File: src/rtl/seg_pkg.sv
// Shared definitions for the 7-segment scan controller: symbol encoding
// and the active-low digit-enable helper.
package seg_pkg;

  localparam int unsigned SYM_W      = 5;
  localparam int unsigned MAX_DIGITS = 8;

  localparam logic [SYM_W-1:0] SYM_SPECIAL = 5'd16;
  localparam logic [SYM_W-1:0] SYM_ZERO    = 5'd0;

  function automatic logic [MAX_DIGITS-1:0] an_onehot_low(input logic [2:0] idx);
    return ~(MAX_DIGITS'(1) << idx);
  endfunction

endpackage

File: src/rtl/clk_div_tick.sv
// Enabled modulo-DIV counter; tick is high for the enabled cycle on which
// the counter sits at DIV-1 and is about to wrap.
module clk_div_tick #(
  parameter int unsigned DIV = 2
) (
  input  logic clk,
  input  logic rst_n,
  input  logic en,
  output logic tick
);

  localparam int unsigned     CNT_W   = (DIV > 1) ? $clog2(DIV) : 1;
  localparam logic [CNT_W-1:0] CNT_MAX = CNT_W'(DIV - 1);

  logic [CNT_W-1:0] cnt_q, cnt_d;

  always_comb begin
    tick  = en && (cnt_q == CNT_MAX);
    cnt_d = cnt_q;
    if (en) begin
      cnt_d = tick ? '0 : cnt_q + 1'b1;
    end
  end

  always_ff @(posedge clk or negedge rst_n) begin
    if (!rst_n) begin
      cnt_q <= '0;
    end else begin
      cnt_q <= cnt_d;
    end
  end

endmodule

File: src/rtl/seg_scan_ctrl.sv
// Time-multiplexed scan controller for an N-digit common-anode 7-segment
// display with shadowed data, leading-zero suppression, blink and dead time.
module seg_scan_ctrl
  import seg_pkg::*;
#(
  parameter int unsigned N_DIGITS    = 4,
  parameter int unsigned CLK_DIV     = 50000,
  parameter int unsigned BLINK_TICKS = 256
) (
  input  logic                      clk,
  input  logic                      rst_n,
  input  logic                      load,
  input  logic [SYM_W*N_DIGITS-1:0] sym_in,
  input  logic [N_DIGITS-1:0]       dp_in,
  input  logic [N_DIGITS-1:0]       blink_in,
  input  logic                      lzs_en,
  output logic [SYM_W-1:0]          symbol,
  output logic                      dp,
  output logic [N_DIGITS-1:0]       an,
  output logic                      frame_start
);

  localparam int unsigned       IDX_W    = $clog2(N_DIGITS);
  localparam logic [IDX_W-1:0]  IDX_LAST = IDX_W'(N_DIGITS - 1);

  logic tick;
  logic blink_wrap;

  logic [IDX_W-1:0]          idx_q, idx_d;
  logic                      phase_q, phase_d;
  logic                      wrap_pend_q, wrap_pend_d;
  logic [SYM_W*N_DIGITS-1:0] sym_sh_q, sym_sh_d;
  logic [N_DIGITS-1:0]       dp_sh_q, dp_sh_d;
  logic [N_DIGITS-1:0]       blink_sh_q, blink_sh_d;
  logic [SYM_W-1:0]          symbol_q, symbol_d;
  logic                      dp_q, dp_d;
  logic [N_DIGITS-1:0]       an_q, an_d;
  logic                      fs_q, fs_d;

  logic [SYM_W-1:0]    sym_arr [N_DIGITS];
  logic [N_DIGITS-1:0] lz_mask;
  logic [N_DIGITS-1:0] blank;
  logic                zero_run;

  clk_div_tick #(.DIV(CLK_DIV)) u_prescaler (
    .clk   (clk),
    .rst_n (rst_n),
    .en    (1'b1),
    .tick  (tick)
  );

  clk_div_tick #(.DIV(BLINK_TICKS)) u_blink_div (
    .clk   (clk),
    .rst_n (rst_n),
    .en    (tick),
    .tick  (blink_wrap)
  );

  // Suppression walks from the most significant digit down; the first
  // non-zero symbol (including the special glyph) or set dp ends the run.
  always_comb begin
    lz_mask  = '0;
    zero_run = 1'b1;
    for (int unsigned d = 0; d < N_DIGITS; d++) begin
      sym_arr[d] = sym_sh_q[SYM_W*d +: SYM_W];
    end
    for (int unsigned k = 0; k < N_DIGITS - 1; k++) begin
      zero_run = zero_run && (sym_arr[N_DIGITS-1-k] == SYM_ZERO) && !dp_sh_q[N_DIGITS-1-k];
      lz_mask[N_DIGITS-1-k] = zero_run;
    end
    blank = (blink_sh_q & {N_DIGITS{phase_q}}) | (lz_mask & {N_DIGITS{lzs_en}});
  end

  always_comb begin
    idx_d       = idx_q;
    phase_d     = phase_q ^ blink_wrap;
    wrap_pend_d = wrap_pend_q;
    an_d        = an_q;
    symbol_d    = symbol_q;
    dp_d        = dp_q;
    fs_d        = 1'b0;
    sym_sh_d    = load ? sym_in   : sym_sh_q;
    dp_sh_d     = load ? dp_in    : dp_sh_q;
    blink_sh_d  = load ? blink_in : blink_sh_q;

    if (tick) begin
      idx_d       = (idx_q == IDX_LAST) ? '0 : idx_q + 1'b1;
      an_d        = '1;
      wrap_pend_d = (idx_q == IDX_LAST);
    end else begin
      fs_d        = wrap_pend_q;
      wrap_pend_d = 1'b0;
      if (blank[idx_q]) begin
        an_d     = '1;
        symbol_d = '0;
        dp_d     = 1'b0;
      end else begin
        an_d     = N_DIGITS'(an_onehot_low(3'(idx_q)));
        symbol_d = sym_arr[idx_q];
        dp_d     = dp_sh_q[idx_q];
      end
    end
  end

  always_ff @(posedge clk or negedge rst_n) begin
    if (!rst_n) begin
      idx_q       <= '0;
      phase_q     <= 1'b0;
      wrap_pend_q <= 1'b0;
      sym_sh_q    <= '0;
      dp_sh_q     <= '0;
      blink_sh_q  <= '0;
      symbol_q    <= '0;
      dp_q        <= 1'b0;
      an_q        <= '1;
      fs_q        <= 1'b0;
    end else begin
      idx_q       <= idx_d;
      phase_q     <= phase_d;
      wrap_pend_q <= wrap_pend_d;
      sym_sh_q    <= sym_sh_d;
      dp_sh_q     <= dp_sh_d;
      blink_sh_q  <= blink_sh_d;
      symbol_q    <= symbol_d;
      dp_q        <= dp_d;
      an_q        <= an_d;
      fs_q        <= fs_d;
    end
  end

  assign symbol      = symbol_q;
  assign dp          = dp_q;
  assign an          = an_q;
  assign frame_start = fs_q;

endmodule

File: config.mk
export PLATFORM = asap7
export DESIGN_NAME = seg_scan_ctrl
export DESIGN_NICKNAME = d
export VERILOG_FILES = /design/src/rtl/seg_pkg.sv /design/src/rtl/clk_div_tick.sv /design/src/rtl/seg_scan_ctrl.sv
export SDC_FILE = /design/constraint.sdc
export NUM_CORES = 1
export LEC_CHECK = 0
export BUFFER_PORTS_ARGS = -buffer_cell BUFx2_ASAP7_75t_R
export CORE_AREA = 1 1 15.1 9.7
export CORNER = WC
export CTS_BUF_LIST = BUFx8_ASAP7_75t_R
export DETAILED_ROUTE_END_ITERATION = 8
export DIE_AREA = 0 0 16.1 10.7
export SLEW_MARGIN = 20
export SYNTH_ARGS = -nofsm -noshare
export SYNTH_HDL_FRONTEND = slang
export SYNTH_SLANG_ARGS = --single-unit
File: constraint.sdc
# times in ps, capacitances in fF
create_clock -name clk -period 690 [get_ports clk]
set_input_delay 138 -clock clk [delete_from_list [all_inputs] [get_ports clk]]
set_output_delay 138 -clock clk [all_outputs]
set_load 1 [all_outputs]
### Word-level counts from Yosys, hierarchy flattened

Cells that the tools add are included.

* register bits: 67
* latch bits: 0
* bits in writable memories: 0
* ROM bits: 0
* input bits: 32
* output and inout bits: 11
* logic and storage cells: 55
* memories kept: 0

* add/sub/neg operators: 3
* $mul: 0
* divide/modulo/power cells: 0
* magnitude comparators: 2
* equality and inequality tests: 3
* shift operators: 1
* multiplexer cells: 16
* bitwise logic cells: 6
* reductions and logical operators: 12

Operators with widths (count)
* 16-bit by 1-bit adder with 16-bit output (second input constant): 1
* 16-bit equality test (second input constant): 1
* 16-bit two-way mux: 1
* 5-bit logical NOT: 3
* 5-bit two-way mux: 3
* 5-bit binary-select mux with 2-bit select: 1
* 8-bit by 1-bit adder with 8-bit output (second input constant): 1
* 4-bit bitwise AND: 2
* 8-bit equality test (second input constant): 1
* 4-bit two-way mux: 2
* 8-bit two-way mux: 1
* 1-bit logical AND: 6
* 1-bit two-way mux: 5
* 1-bit binary-select mux with 2-bit select: 2
* 4-bit NOT: 1
* 4-bit OR: 1
* 1-bit by 2-bit << shifter with 4-bit output (first input constant): 1
* 3-bit greater-or-equal comparator (second input constant): 1
* 1-bit logical NOT: 3
* 2-bit by 3-bit < comparator with 1-bit output (second input constant): 1
* 2-bit NOT with 3-bit output: 1
* 2-bit by 1-bit adder with 2-bit output (second input constant): 1
* 2-bit equality test (second input constant): 1
* 2-bit two-way mux: 1
* 1-bit bitwise XOR: 1

### Logic depth before layout (Yosys ltp)

Gate-level depths: netlist of run 1.

* depth after elaboration: 12
* mapped depth: 8
* depth with buffers taken out: 5

### Cells and area by module

From an unflattened synthesis of run 1, not the netlist that was laid out.

* cell total of the unflattened synthesis: 302
* area total of the unflattened synthesis: 47.327 µm²

Modules (own cells, without submodules)
* seg_scan_ctrl: instances 1, cells an instance 204, area each 30.370 µm²
* clk_div_tick (u_prescaler): instances 1, cells an instance 70, area each 11.533 µm²
* clk_div_tick (u_blink_div): instances 1, cells an instance 28, area each 5.424 µm²

### Least setup slack after synthesis of run 1

No wires, ideal clock.

* path kind: register to register
* start: reg u_prescaler.cnt_q[0]
* end: reg u_blink_div.cnt_q[6]
* arrival: 465.6 ps
* data required time: 655.8 ps
* path slack: 190.1 ps
* cell stages (with the launch flop): 8
* buffers on the path: 2
* period minus slack after synthesis: 499.9 ps
* path through: DFFASRHQNx1 -> OR4x1 -> BUFx6f -> OR2x2 -> OR4x1 -> BUFx6f -> OR5x1 -> XOR2x2

* cells in the longest elaborated chain, start to end: 3

RTL lines
* start, declared: line clk_div_tick.sv:15 `logic [CNT_W-1:0] cnt_q, cnt_d;`
* start signal, assigned: line clk_div_tick.sv:29 `cnt_q <= cnt_d;`
* 16-bit equality test (*): line clk_div_tick.sv:18 `tick = en && (cnt_q == CNT_MAX);`
* 1-bit logical AND: line clk_div_tick.sv:18
* 8-bit two-way mux: line clk_div_tick.sv:21 `cnt_d = tick ? '0 : cnt_q + 1'b1;`
* end signal, assigned: line clk_div_tick.sv:29
* end, declared: line clk_div_tick.sv:15

Every way passes the cells marked *; elsewhere a longest branch is shown, timed or not.
A chain may end at the register's enable or synchronous reset.

### Final worst setup path of run 1

* start: reg u_prescaler.cnt_q[0]
* end: reg u_prescaler.cnt_q[15]

* cells in the longest elaborated chain, start to end: 2
* elaborated cells on any way between the ends: 3
* classes of those cells: add/sub: 1; eq/ne: 1; mux: 1

RTL lines (line)
* 16-bit by 1-bit adder with 16-bit output / 16-bit equality test (equally long branches): clk_div_tick.sv:21, clk_div_tick.sv:18
* 16-bit two-way mux (*): clk_div_tick.sv:21
* named net u_prescaler.cnt_d[15]: clk_div_tick.sv:15

The timed path passes the listed nets; every way through them passes the cells marked *.

==> results.toml, run 1 <==
[layout]
finish.cell_count_without_fillers = 474
footprint_of_the_multi_input_gates_sq_um = 18.8
final_net_count = 440
ratio_of_cells_with_drive_above_1_in_the_final_layout_pct = 27.2
synthToLayoutAreaGrowth_pct = 19.1
postLayoutCoreUtil_pct = 47.6
nFillCells = 630
ff_latch_area_sq_um = 25.4
antennaDiodeCount = 0

[timing]
period_minus_slack_ps = 545
tightest_slew_ps = 240
clock_skew_ps = 4.52
postLayoutSetupSlackWorst_ps = 145
grt_setup_unrepaired = "false"
setup_total_negative_slack_ps = 0
max_freq_ghz = 1.83
slew_headroom_pct = 25.1
slew_violations = 0
finalCritPeriodShare_pct = 79.0
final-hold-violation-count = 0
final-setup-viol-count = 0

[placed_design]
post-dp-hpwl_microns = 616
weighted_congestion_at_the_end_of_routability_driven_global_placement = 0.546
placed_cells = 459
place_ws_ps = 150
io_buffer_count = 42

[worst_setup_path]
worst-endpoint-required_ps = 758
path_max_fanout = 14
critical_path_cell_list = "OR4x1 -> OR2x2 -> OR4x1 -> BUFx2 -> OA211x2 -> AO21x1"
setup.worst_path.start_class = "flip-flop"
setup.worst_path.class = "reg -> reg"
worst-endpoint-arrival_ps = 613
worst_path_largest_cell_delay_ps = 117
reg2reg_depth = 6
cp-end-kind = "flip-flop"
timing.critical_path.mode_cell = "OR4x1_ASAP7_75t_R"
crit_path_top_delay_cell = "DFFASRHQNx1_ASAP7_75t_R"

[drt]
vias_per_cell = 6.32
route.final.wire_length_microns = 846
total_via_count_in_the_routed_design = 2994
drtAntennaViolNets = 0
firstDrtPassIters = 3
wl_per_cell_microns = 1.78
initialDrtViolationCount = 86
drt_drc_violations_left = 0

[synthesis]
ys_ff_latch = 67
post_synth_top_area_share_pct = 54.1
synthCells = 299
unique_masters_post_synth = 24
syn_area_per_cell_sq_um = 0.157
post_synthesis_sequential_area_ratio_pct = 54.1
synth_area_sq_um = 46.9
synth.yosys.warnings = 1
synth.largest_area_cell = "DFFASRHQNx1_ASAP7_75t_R"
ys_top_cells_by_area = "DFFASRHQNx1_ASAP7_75t_R 54%, NOR2x1_ASAP7_75t_R 6.9%, AO21x1_ASAP7_75t_R 6.0%, OA211x2_ASAP7_75t_R 4.0%, INVx1_ASAP7_75t_R 3.2%"

[cts]
insertion_delay_of_the_later_clocked_pin_in_the_worst_skew_pair_ps = 76
clk_path_buf_depth = 2
cts_resized = 0
cts.reportedPaths.clkPinSlew_ps = 23
h_tree_lvl_count = 3
cts_root_buf = "BUFx8_ASAP7_75t_R"
holdBufCountCts = 0
cts_made_buffers = 9
post_cts.repair.setup_buffers = 0
cts.sink_count = 67
cts_tree = "built"

[global_routing]
globalRoutem4Util_pct = 2.92
first_global_vias = 2789
global_route.overflow_total = 0
gr-usage-all-layers_pct = 6.30
maximum_number_of_pins_on_one_net_before_global_route_repair = 51
grt_pass1_wl_microns = 1370
grt_most_used_layer = "M2"
grt_util_m3_pct = 9.40
grtUsagem2_pct = 17.0

[floorplan]
fp.dieW_microns = 16.1
row_count = 31
fp.coreArea_sq_um = 118
floorplan.initialDensity_pct = 39.9
top_level_ports = 43
fp.dieArea_sq_um = 172
chipHeight_microns = 10.7

[power]
fin_total_pwr_uw = 164
power_density_nw_per_um2 = 2930
leakage_component_of_the_power_uw = 0.519
ir_worst_vdd_v = 0.000789

[run]
max_cap_violations = 0

[worst_hold_path]
holdPathStages = 1
hold_path.class = "reg -> reg"

[outcome]
run_status = "finished, final reports clean"
[layer usage]
layer | share of wire [%] | routed length (microns) | vias up
M1 | - | - | 1150
M2 | 50 | 421 | 1668
M3 | 38 | 321 | 148
M4 | 9.1 | 77 | 28
M5 | 3.0 | 25 | 0
M6 | 0 | 0 | 0
M7 | 0 | 0 | -
[final cells by class]
class / count / area share, %
flip-flops and latches: 67 / 45.4
inverters: 34 / 2.66
well taps: 62 / 3.24
multi-input cells: 183 / 33.6
tie cells: 67 / 5.24
clock inverters: 5 / 0.626
clock buffers: 10 / 3.13
repair buffers: 46 / 6.08
[through the flow]
step	instance area, sq um	hold slack (ps)
after floorplan	49.8	76.3
after global placement	53.8	80.7
after detailed placement	53.8	79.3
after CTS	55.9	75.9
after global routing	55.9	77.1
final	55.9	75.1
[power by group]
part           total, uW  internal [uW]  leakage (uW)  switching, uW
sequential          71.3           67.4         0.148           3.82
combinational       18.9           9.01         0.333           9.59
clock               73.4           40.4        0.0380           33.0
total                164            117         0.519           46.4
[cell usage after synthesis, drive strengths merged]
| library cell | instances |
|---|---|
| OAI21 | 5 |
| OR5 | 4 |
| OA211 | 16 |
| TIEHI | 1 |
| XNOR2 | 8 |
| OA21 | 8 |
| XOR2 | 9 |
| DFFASRHQN | 67 |
| INV | 34 |
| OR4 | 12 |
| OA31 | 1 |
| NOR2 | 37 |
| AND4 | 2 |
| AND3 | 5 |
| AO22 | 6 |
| OR3 | 12 |
| BUF | 14 |
| OR2 | 2 |
| AND2 | 7 |
| NAND3 | 1 |
| AO21 | 32 |
| NAND2 | 16 |
[critical path: cells and delay by family (launching register included)]
| family | cells | cell delay [ps] |
|---|---|---|
| and+or+nand+nor | 3 | 246 |
| AOI/OAI and AO/OA | 2 | 103 |
| DFF | 1 | 117 |
| buffers and inverters | 1 | 69 |
[state kept, by name, indices dropped and copies added, names as in the netlist]
signal	flops
an	4
blink_sh_q	4
dp	1
dp_sh_q	4
frame_start	1
idx_q	2
phase_q	1
sym_sh_q	20
symbol	5
u_blink_div.cnt_q	8
u_prescaler.cnt_q	16
wrap_pend_q	1
[cells by family after synthesis]
kind of cell,synth area share [%]
simple gates,19.1
compound gates,15.1
flops,54.1
buf+inv,5.75
xor+xnor,5.81
other cells,0.0933
[placed cells by master, fill, tap and decap left out]
master                    n
XNOR2x2_ASAP7_75t_R       8
XOR2x2_ASAP7_75t_R        9
NOR2x1_ASAP7_75t_R       37
DFFASRHQNx1_ASAP7_75t_R  67
INVx4_ASAP7_75t_R         1
BUFx3_ASAP7_75t_R         3
NAND3x1_ASAP7_75t_R       1
INVx3_ASAP7_75t_R         2
OA31x2_ASAP7_75t_R        1
OR4x1_ASAP7_75t_R        12
AND4x1_ASAP7_75t_R        2
AND2x2_ASAP7_75t_R        7
OR2x2_ASAP7_75t_R         2
OR3x1_ASAP7_75t_R        12
OR5x1_ASAP7_75t_R         4
INVx1_ASAP7_75t_R        34
TIEHIx1_ASAP7_75t_R      67
INVx2_ASAP7_75t_R         2
OA211x2_ASAP7_75t_R      16
OA21x2_ASAP7_75t_R        8
BUFx8_ASAP7_75t_R        10
NAND2x1_ASAP7_75t_R      16
AND3x1_ASAP7_75t_R        5
OAI21x1_ASAP7_75t_R       5
AO21x1_ASAP7_75t_R       32
BUFx2_ASAP7_75t_R        43
AO22x1_ASAP7_75t_R        6
[final timing paths]
| kind | startpoint | endpoint | slack (ps) |
|---|---|---|---|
| worst min-delay path | wrap_pend_q | frame_start | 75 |
| max in group asynchronous | rst_n | u_prescaler.cnt_q[10] | 430 |
| worst min register to register | wrap_pend_q | frame_start | 75 |
| min in group asynchronous | rst_n | u_blink_div.cnt_q[4] | 99 |
| worst max register to register | u_prescaler.cnt_q[0] | u_prescaler.cnt_q[15] | 145 |
| worst max-delay path | u_prescaler.cnt_q[0] | u_prescaler.cnt_q[15] | 145 |
(Power assumes the default switching activity.)
==> run 2, diff against run 1 <==
- clock period: 690 -> 510 ps (I/O delays scaled with it)
==> results.toml, run 2 (synthesis results as in run 1) <==
[outcome]
run_status = "finished, final reports clean"

[timing]
setup_total_negative_slack_ps = 0
grt_setup_unrepaired = "false"
tightest_slew_ps = 197
slew_violations = 0
final-hold-violation-count = 0
period_minus_slack_ps = 474
whs_ps = 52.2
clock_skew_ps = 4.22
finalCritPeriodShare_pct = 93.0
final-setup-viol-count = 0
max_freq_ghz = 2.11
slew_headroom_pct = 38.6

[floorplan]
chipHeight_microns = 10.7
top_level_ports = 43
fp.dieW_microns = 16.1
fp.coreArea_sq_um = 118
row_count = 31
floorplan.initialDensity_pct = 39.9
fp.dieArea_sq_um = 172

[worst_setup_path]
setup.worst_path.start_class = "flip-flop"
critical_path_cell_list = "OR4x1 -> OR4x1 -> OR4x1 -> XOR2x2 -> AND2x2"
crit_path_top_delay_cell = "DFFASRHQNx1_ASAP7_75t_R"
timing.critical_path.mode_cell = "OR4x1_ASAP7_75t_R"
worst-endpoint-required_ps = 555
path_max_fanout = 4
crit-reg2reg-launch = "u_prescaler.cnt_q[5]"
worst_path_largest_cell_delay_ps = 111
setup.worst_path.class = "reg -> reg"
crit_start = "u_prescaler.cnt_q[5]"
worst-endpoint-arrival_ps = 519
cp-end-kind = "flip-flop"

[power]
netSwitchingFraction_pct = 26.0
switchingPower_uw = 60.5
fin_total_pwr_uw = 232
power_density_nw_per_um2 = 4100
comb_power_share_pct = 11.1
power_frac_seq_pct = 41.5
power.internal_uw = 171
ir_worst_vdd_v = 0.00140
power_frac_clock_pct = 47.3
leakage_component_of_the_power_uw = 0.539

[cts]
cts.sink_count = 67
holdBufCountCts = 0
cts_resized = 0
cts.reportedPaths.clkPinSlew_ps = 22
cts_tree = "built"
cts_made_buffers = 9
clk_path_buf_depth = 2
insertion_delay_of_the_later_clocked_pin_in_the_worst_skew_pair_ps = 75
post_cts.repair.setup_buffers = 0
h_tree_lvl_count = 3
cts_root_buf = "BUFx8_ASAP7_75t_R"

[layout]
largest_reg_flops = 20
layout_top_registers = "sym_sh_q x20, u_prescaler.cnt_q x16, u_blink_div.cnt_q x8"
ratio_of_cells_with_drive_above_1_in_the_final_layout_pct = 28.2
antennaDiodeCount = 0
registers.top_by_ff_count = "sym_sh_q"
final_net_count = 447
synthToLayoutAreaGrowth_pct = 21.0
mostFrequentLayoutCells = "67 x DFFASRHQNx1_ASAP7_75t_R, 67 x TIEHIx1_ASAP7_75t_R, 49 x BUFx2_ASAP7_75t_R, 37 x NOR2x1_ASAP7_75t_R, 34 x INVx1_ASAP7_75t_R"

[drt]
firstDrtPassIters = 2
wl_per_cell_microns = 1.79
vias_per_cell = 6.41
wl_m4_microns = 87
dr_wl_m3_microns = 319
drt_drc_violations_left = 0
initialDrtViolationCount = 95
drtAntennaViolNets = 0
route.final.wire_length_microns = 858
drt-m2-wl_microns = 422
total_via_count_in_the_routed_design = 3079

[global_routing]
gr-usage-all-layers_pct = 6.36
global_route.overflow_total = 0
first_global_vias = 2733
maximum_number_of_pins_on_one_net_before_global_route_repair = 38
grt_pass1_wl_microns = 1360

[placed_design]
weighted_congestion_at_the_end_of_routability_driven_global_placement = 0.543
io_buffer_count = 42
post-dp-hpwl_microns = 633

[run]
max_cap_violations = 0

[worst_hold_path]
hold_path.class = "in -> async"
[run 2: cell types whose count changed in the layout (fill, tap and decap cells not counted)]
cell	delta
BUFx3_ASAP7_75t_R	-1
BUFx5_ASAP7_75t_R	+1
INVx3_ASAP7_75t_R	-2
BUFx6f_ASAP7_75t_R	+1
INVx2_ASAP7_75t_R	-2
BUFx2_ASAP7_75t_R	+6
BUFx8_ASAP7_75t_R	+3
[run 2: final timing paths]
| kind | slack, ps | to | cells after the start |
|---|---|---|---|
| setup / recovery | 36 | u_prescaler.cnt_q[14] | 5 |
| hold / removal | 52 | u_prescaler.cnt_q[8] | 1 |
| setup reg to reg | 36 | u_prescaler.cnt_q[14] | 5 |
| hold reg to reg | 77 | frame_start | 1 |
| max in group asynchronous | 313 | sym_sh_q[4] | 2 |
| min in group clk | 56 | sym_sh_q[9] | 2 |
[run 2: critical path, delay by kind of cell (launching register included)]
kind,cells,cell delay (ps)
xor gates and xnor gates,1,57
DFF,1,111
and+or+nand+nor,4,276
[run 2: metrics by stage]
step	setup slack [ps]	utilization [%]	cells	instance area, sq um
5_1_grt	29.6	48.3	480	56.8
4_1_cts	36.6	48.3	480	56.8
6_report	35.6	48.3	480	56.8
3_3_place_gp	47.4	46.3	466	54.4
2_1_floorplan	10.1	-	365	49.8
3_5_place_dp	41.5	46.3	466	54.4
[run 2: power by group through the flow]
stage / clock [uW] / sequential (uW) / combinational (uW)
finish: 110 / 96.5 / 25.9
global route: 116 / 96.9 / 27.8
CTS: 112 / 96.5 / 25.9
detailed placement: 0 / 98.2 / 25.9
global placement: 0 / 98.2 / 25.8
floorplan: 0 / 97.2 / 17.6
[run 2: area by class of cell]
cell class | count | area [sq um]
Tap cell | 62 | 1.81
Clock buffer | 13 | 2.27
Fill cell | 607 | 60.8
Multi-Input combinational cell | 183 | 18.8
Clock inverter | 1 | 0.0875
Tie cell | 67 | 2.93
Timing Repair Buffer | 53 | 4.01
Sequential cell | 67 | 25.4
Inverter | 34 | 1.49
[run 2: per-layer routing]
layer	vias to the layer above	track usage, %	part of all wire (%)
M3	178	9.40	37
M6	0	0	0
M4	28	2.81	10
M2	1710	17.3	49
M5	0	2.13	3.3
M7	-	0	0
M1	1163	-	-
==> run 3, diff against run 2 <==
- CELL_PAD_IN_SITES_DETAIL_PLACEMENT: default -> 1
- CELL_PAD_IN_SITES_GLOBAL_PLACEMENT: default -> 1
- PLACE_DENSITY_LB_ADDON: default -> 0.1
==> results.toml, run 3 (synthesis results as in run 1) <==
[worst_setup_path]
crit_start = "u_prescaler.cnt_q[2]"
rr_endpoint = "u_prescaler.cnt_q[15]"
crit_path_end = "u_prescaler.cnt_q[15]"
worst-endpoint-arrival_ps = 560
reg2reg_depth = 6
crit_path_top_delay_cell = "DFFASRHQNx1_ASAP7_75t_R"
crit_buf_inv = 1
crit-reg2reg-launch = "u_prescaler.cnt_q[2]"
timing.critical_path.mode_cell = "OR4x1_ASAP7_75t_R"
worst-endpoint-required_ps = 576
critical_path_cell_list = "OR4x1 -> OR2x2 -> OR4x1 -> BUFx2 -> OA211x2 -> AO21x1"
worst_path_largest_cell_delay_ps = 106
r2r_slack_ps = 16
setup.worst_path.start_class = "flip-flop"
critical_path_cell_count = 6
setup.worst_path.class = "reg -> reg"
cp-end-kind = "flip-flop"
crit_family = "simple AND/OR/NAND/NOR gates"
path_max_fanout = 14

[global_routing]
gr-usage-all-layers_pct = 6.73
global_route.overflow_total = 0
maximum_number_of_pins_on_one_net_before_global_route_repair = 40
grt_pass1_wl_microns = 1450
first_global_vias = 2847

[cts]
cts_root_buf = "BUFx8_ASAP7_75t_R"
insertion_delay_of_the_later_clocked_pin_in_the_worst_skew_pair_ps = 74
cts_tree = "built"
cts_made_buffers = 9
cts.sink_count = 67
post_cts.repair.setup_buffers = 0
clk_path_buf_depth = 2
h_tree_lvl_count = 3
holdBufCountCts = 0
cts_resized = 0
cts.reportedPaths.clkPinSlew_ps = 23

[layout]
nFillCells = 766
registers.top_by_ff_count = "sym_sh_q"
largest_reg_flops = 20
mostFrequentLayoutCells = "67 x DFFASRHQNx1_ASAP7_75t_R, 67 x TIEHIx1_ASAP7_75t_R, 49 x BUFx2_ASAP7_75t_R, 37 x NOR2x1_ASAP7_75t_R, 34 x INVx1_ASAP7_75t_R"
final_design_area_no_fill_sq_um = 56.7
layout_top_registers = "sym_sh_q x20, u_prescaler.cnt_q x16, u_blink_div.cnt_q x8"
antennaDiodeCount = 0
final_net_count = 448
postLayoutCoreUtil_pct = 48.2
ratio_of_cells_with_drive_above_1_in_the_final_layout_pct = 28.4
synthToLayoutAreaGrowth_pct = 20.9

[timing]
finalCritPeriodShare_pct = 96.9
tightest_slew_ps = 197
slew_violations = 0
postLayoutSetupSlackWorst_ps = 16.0
slew_headroom_pct = 38.3
period_minus_slack_ps = 494
final-hold-violation-count = 0
grt_setup_unrepaired = "false"
final-setup-viol-count = 0
setup_total_negative_slack_ps = 0
max_freq_ghz = 2.02
clock_skew_ps = 3.92

[floorplan]
fp.dieArea_sq_um = 172
row_count = 31
floorplan.initialDensity_pct = 39.9
chipHeight_microns = 10.7
top_level_ports = 43
fp.dieW_microns = 16.1
fp.coreArea_sq_um = 118

[power]
switchingPower_uw = 60.8
leakage_component_of_the_power_uw = 0.538
power.internal_uw = 167
power_frac_seq_pct = 42.2
comb_power_share_pct = 11.4
netSwitchingFraction_pct = 26.7
power_density_nw_per_um2 = 4020
ir_worst_vdd_v = 0.00129
power_frac_clock_pct = 46.3

[run]
max_cap_violations = 0

[drt]
dr_wl_m3_microns = 358
drt-m2-wl_microns = 456
wl_per_cell_microns = 1.89
vias_per_cell = 6.50
initialDrtViolationCount = 79
drtAntennaViolNets = 0
firstDrtPassIters = 3
wl_m4_microns = 66
route.final.wire_length_microns = 907
total_via_count_in_the_routed_design = 3127
drt_drc_violations_left = 0

[placed_design]
weighted_congestion_at_the_end_of_routability_driven_global_placement = 0.525
io_buffer_count = 42
post-dp-hpwl_microns = 673
place_ws_ps = 21.6
detailed_place.area_sq_um = 54.5

[outcome]
run_status = "finished, final reports clean"

[worst_hold_path]
hold_path.class = "in -> reg"
## run 3: cell types whose count changed in the layout (fill, tap and decap cells not counted)
cell               change
INVx2_ASAP7_75t_R      +1
INVx3_ASAP7_75t_R      +1
BUFx8_ASAP7_75t_R      -1
BUFx5_ASAP7_75t_R      -1
INVx4_ASAP7_75t_R      -1
BUFx3_ASAP7_75t_R      +2
## run 3: worst min-delay path by stage
stage,startpoint,to,depth (start not counted)
2_1_floorplan,rst_n,an[0],0
6_report,sym_in[6],sym_sh_q[6],2
3_5_place_dp,wrap_pend_q,frame_start,1
5_1_grt,sym_in[8],sym_sh_q[8],2
4_1_cts,sym_in[6],sym_sh_q[6],2
3_3_place_gp,wrap_pend_q,frame_start,1
## run 3: area by class of cell
| type | instances | area [sq um] | area share, % |
|---|---|---|---|
| well taps | 62 | 1.81 | 3.19 |
| multi-input cells | 183 | 18.8 | 33.1 |
| tie cells | 67 | 2.93 | 5.17 |
| inverters | 34 | 1.49 | 2.62 |
| clock buffers | 12 | 2.10 | 3.70 |
| flip-flops and latches | 67 | 25.4 | 44.8 |
| repair buffers | 54 | 4.07 | 7.18 |
| clock inverters | 2 | 0.131 | 0.231 |
## run 3: per-stage QoR
stage,hold slack (ps),instances,power (uW)
4_1_cts,54.5,481,230
5_1_grt,53.1,481,236
2_1_floorplan,59.2,365,115
6_report,55.2,481,228
3_5_place_dp,78.2,467,124
3_3_place_gp,77.5,467,124
## run 3: routing by layer
layer  share of wire [%]  global-route usage (%)
M2                    50                    18.4
M3                    39                    10.4
M4                   7.3                    2.70
M5                   2.6                    1.84
M6                     0                       0
M7                     0                       0
## run 3: power by group through the flow
| stage | Sequential [uW] | Combinational (uW) | Clock (uW) |
|---|---|---|---|
| finish | 96.3 | 26.1 | 106 |
| detailed placement | 98.1 | 26.1 | 0 |
| CTS | 96.3 | 26.2 | 107 |
| floorplan | 97.2 | 17.6 | 0 |
| global placement | 98.1 | 25.9 | 0 |
| global route | 96.7 | 28.1 | 111 |
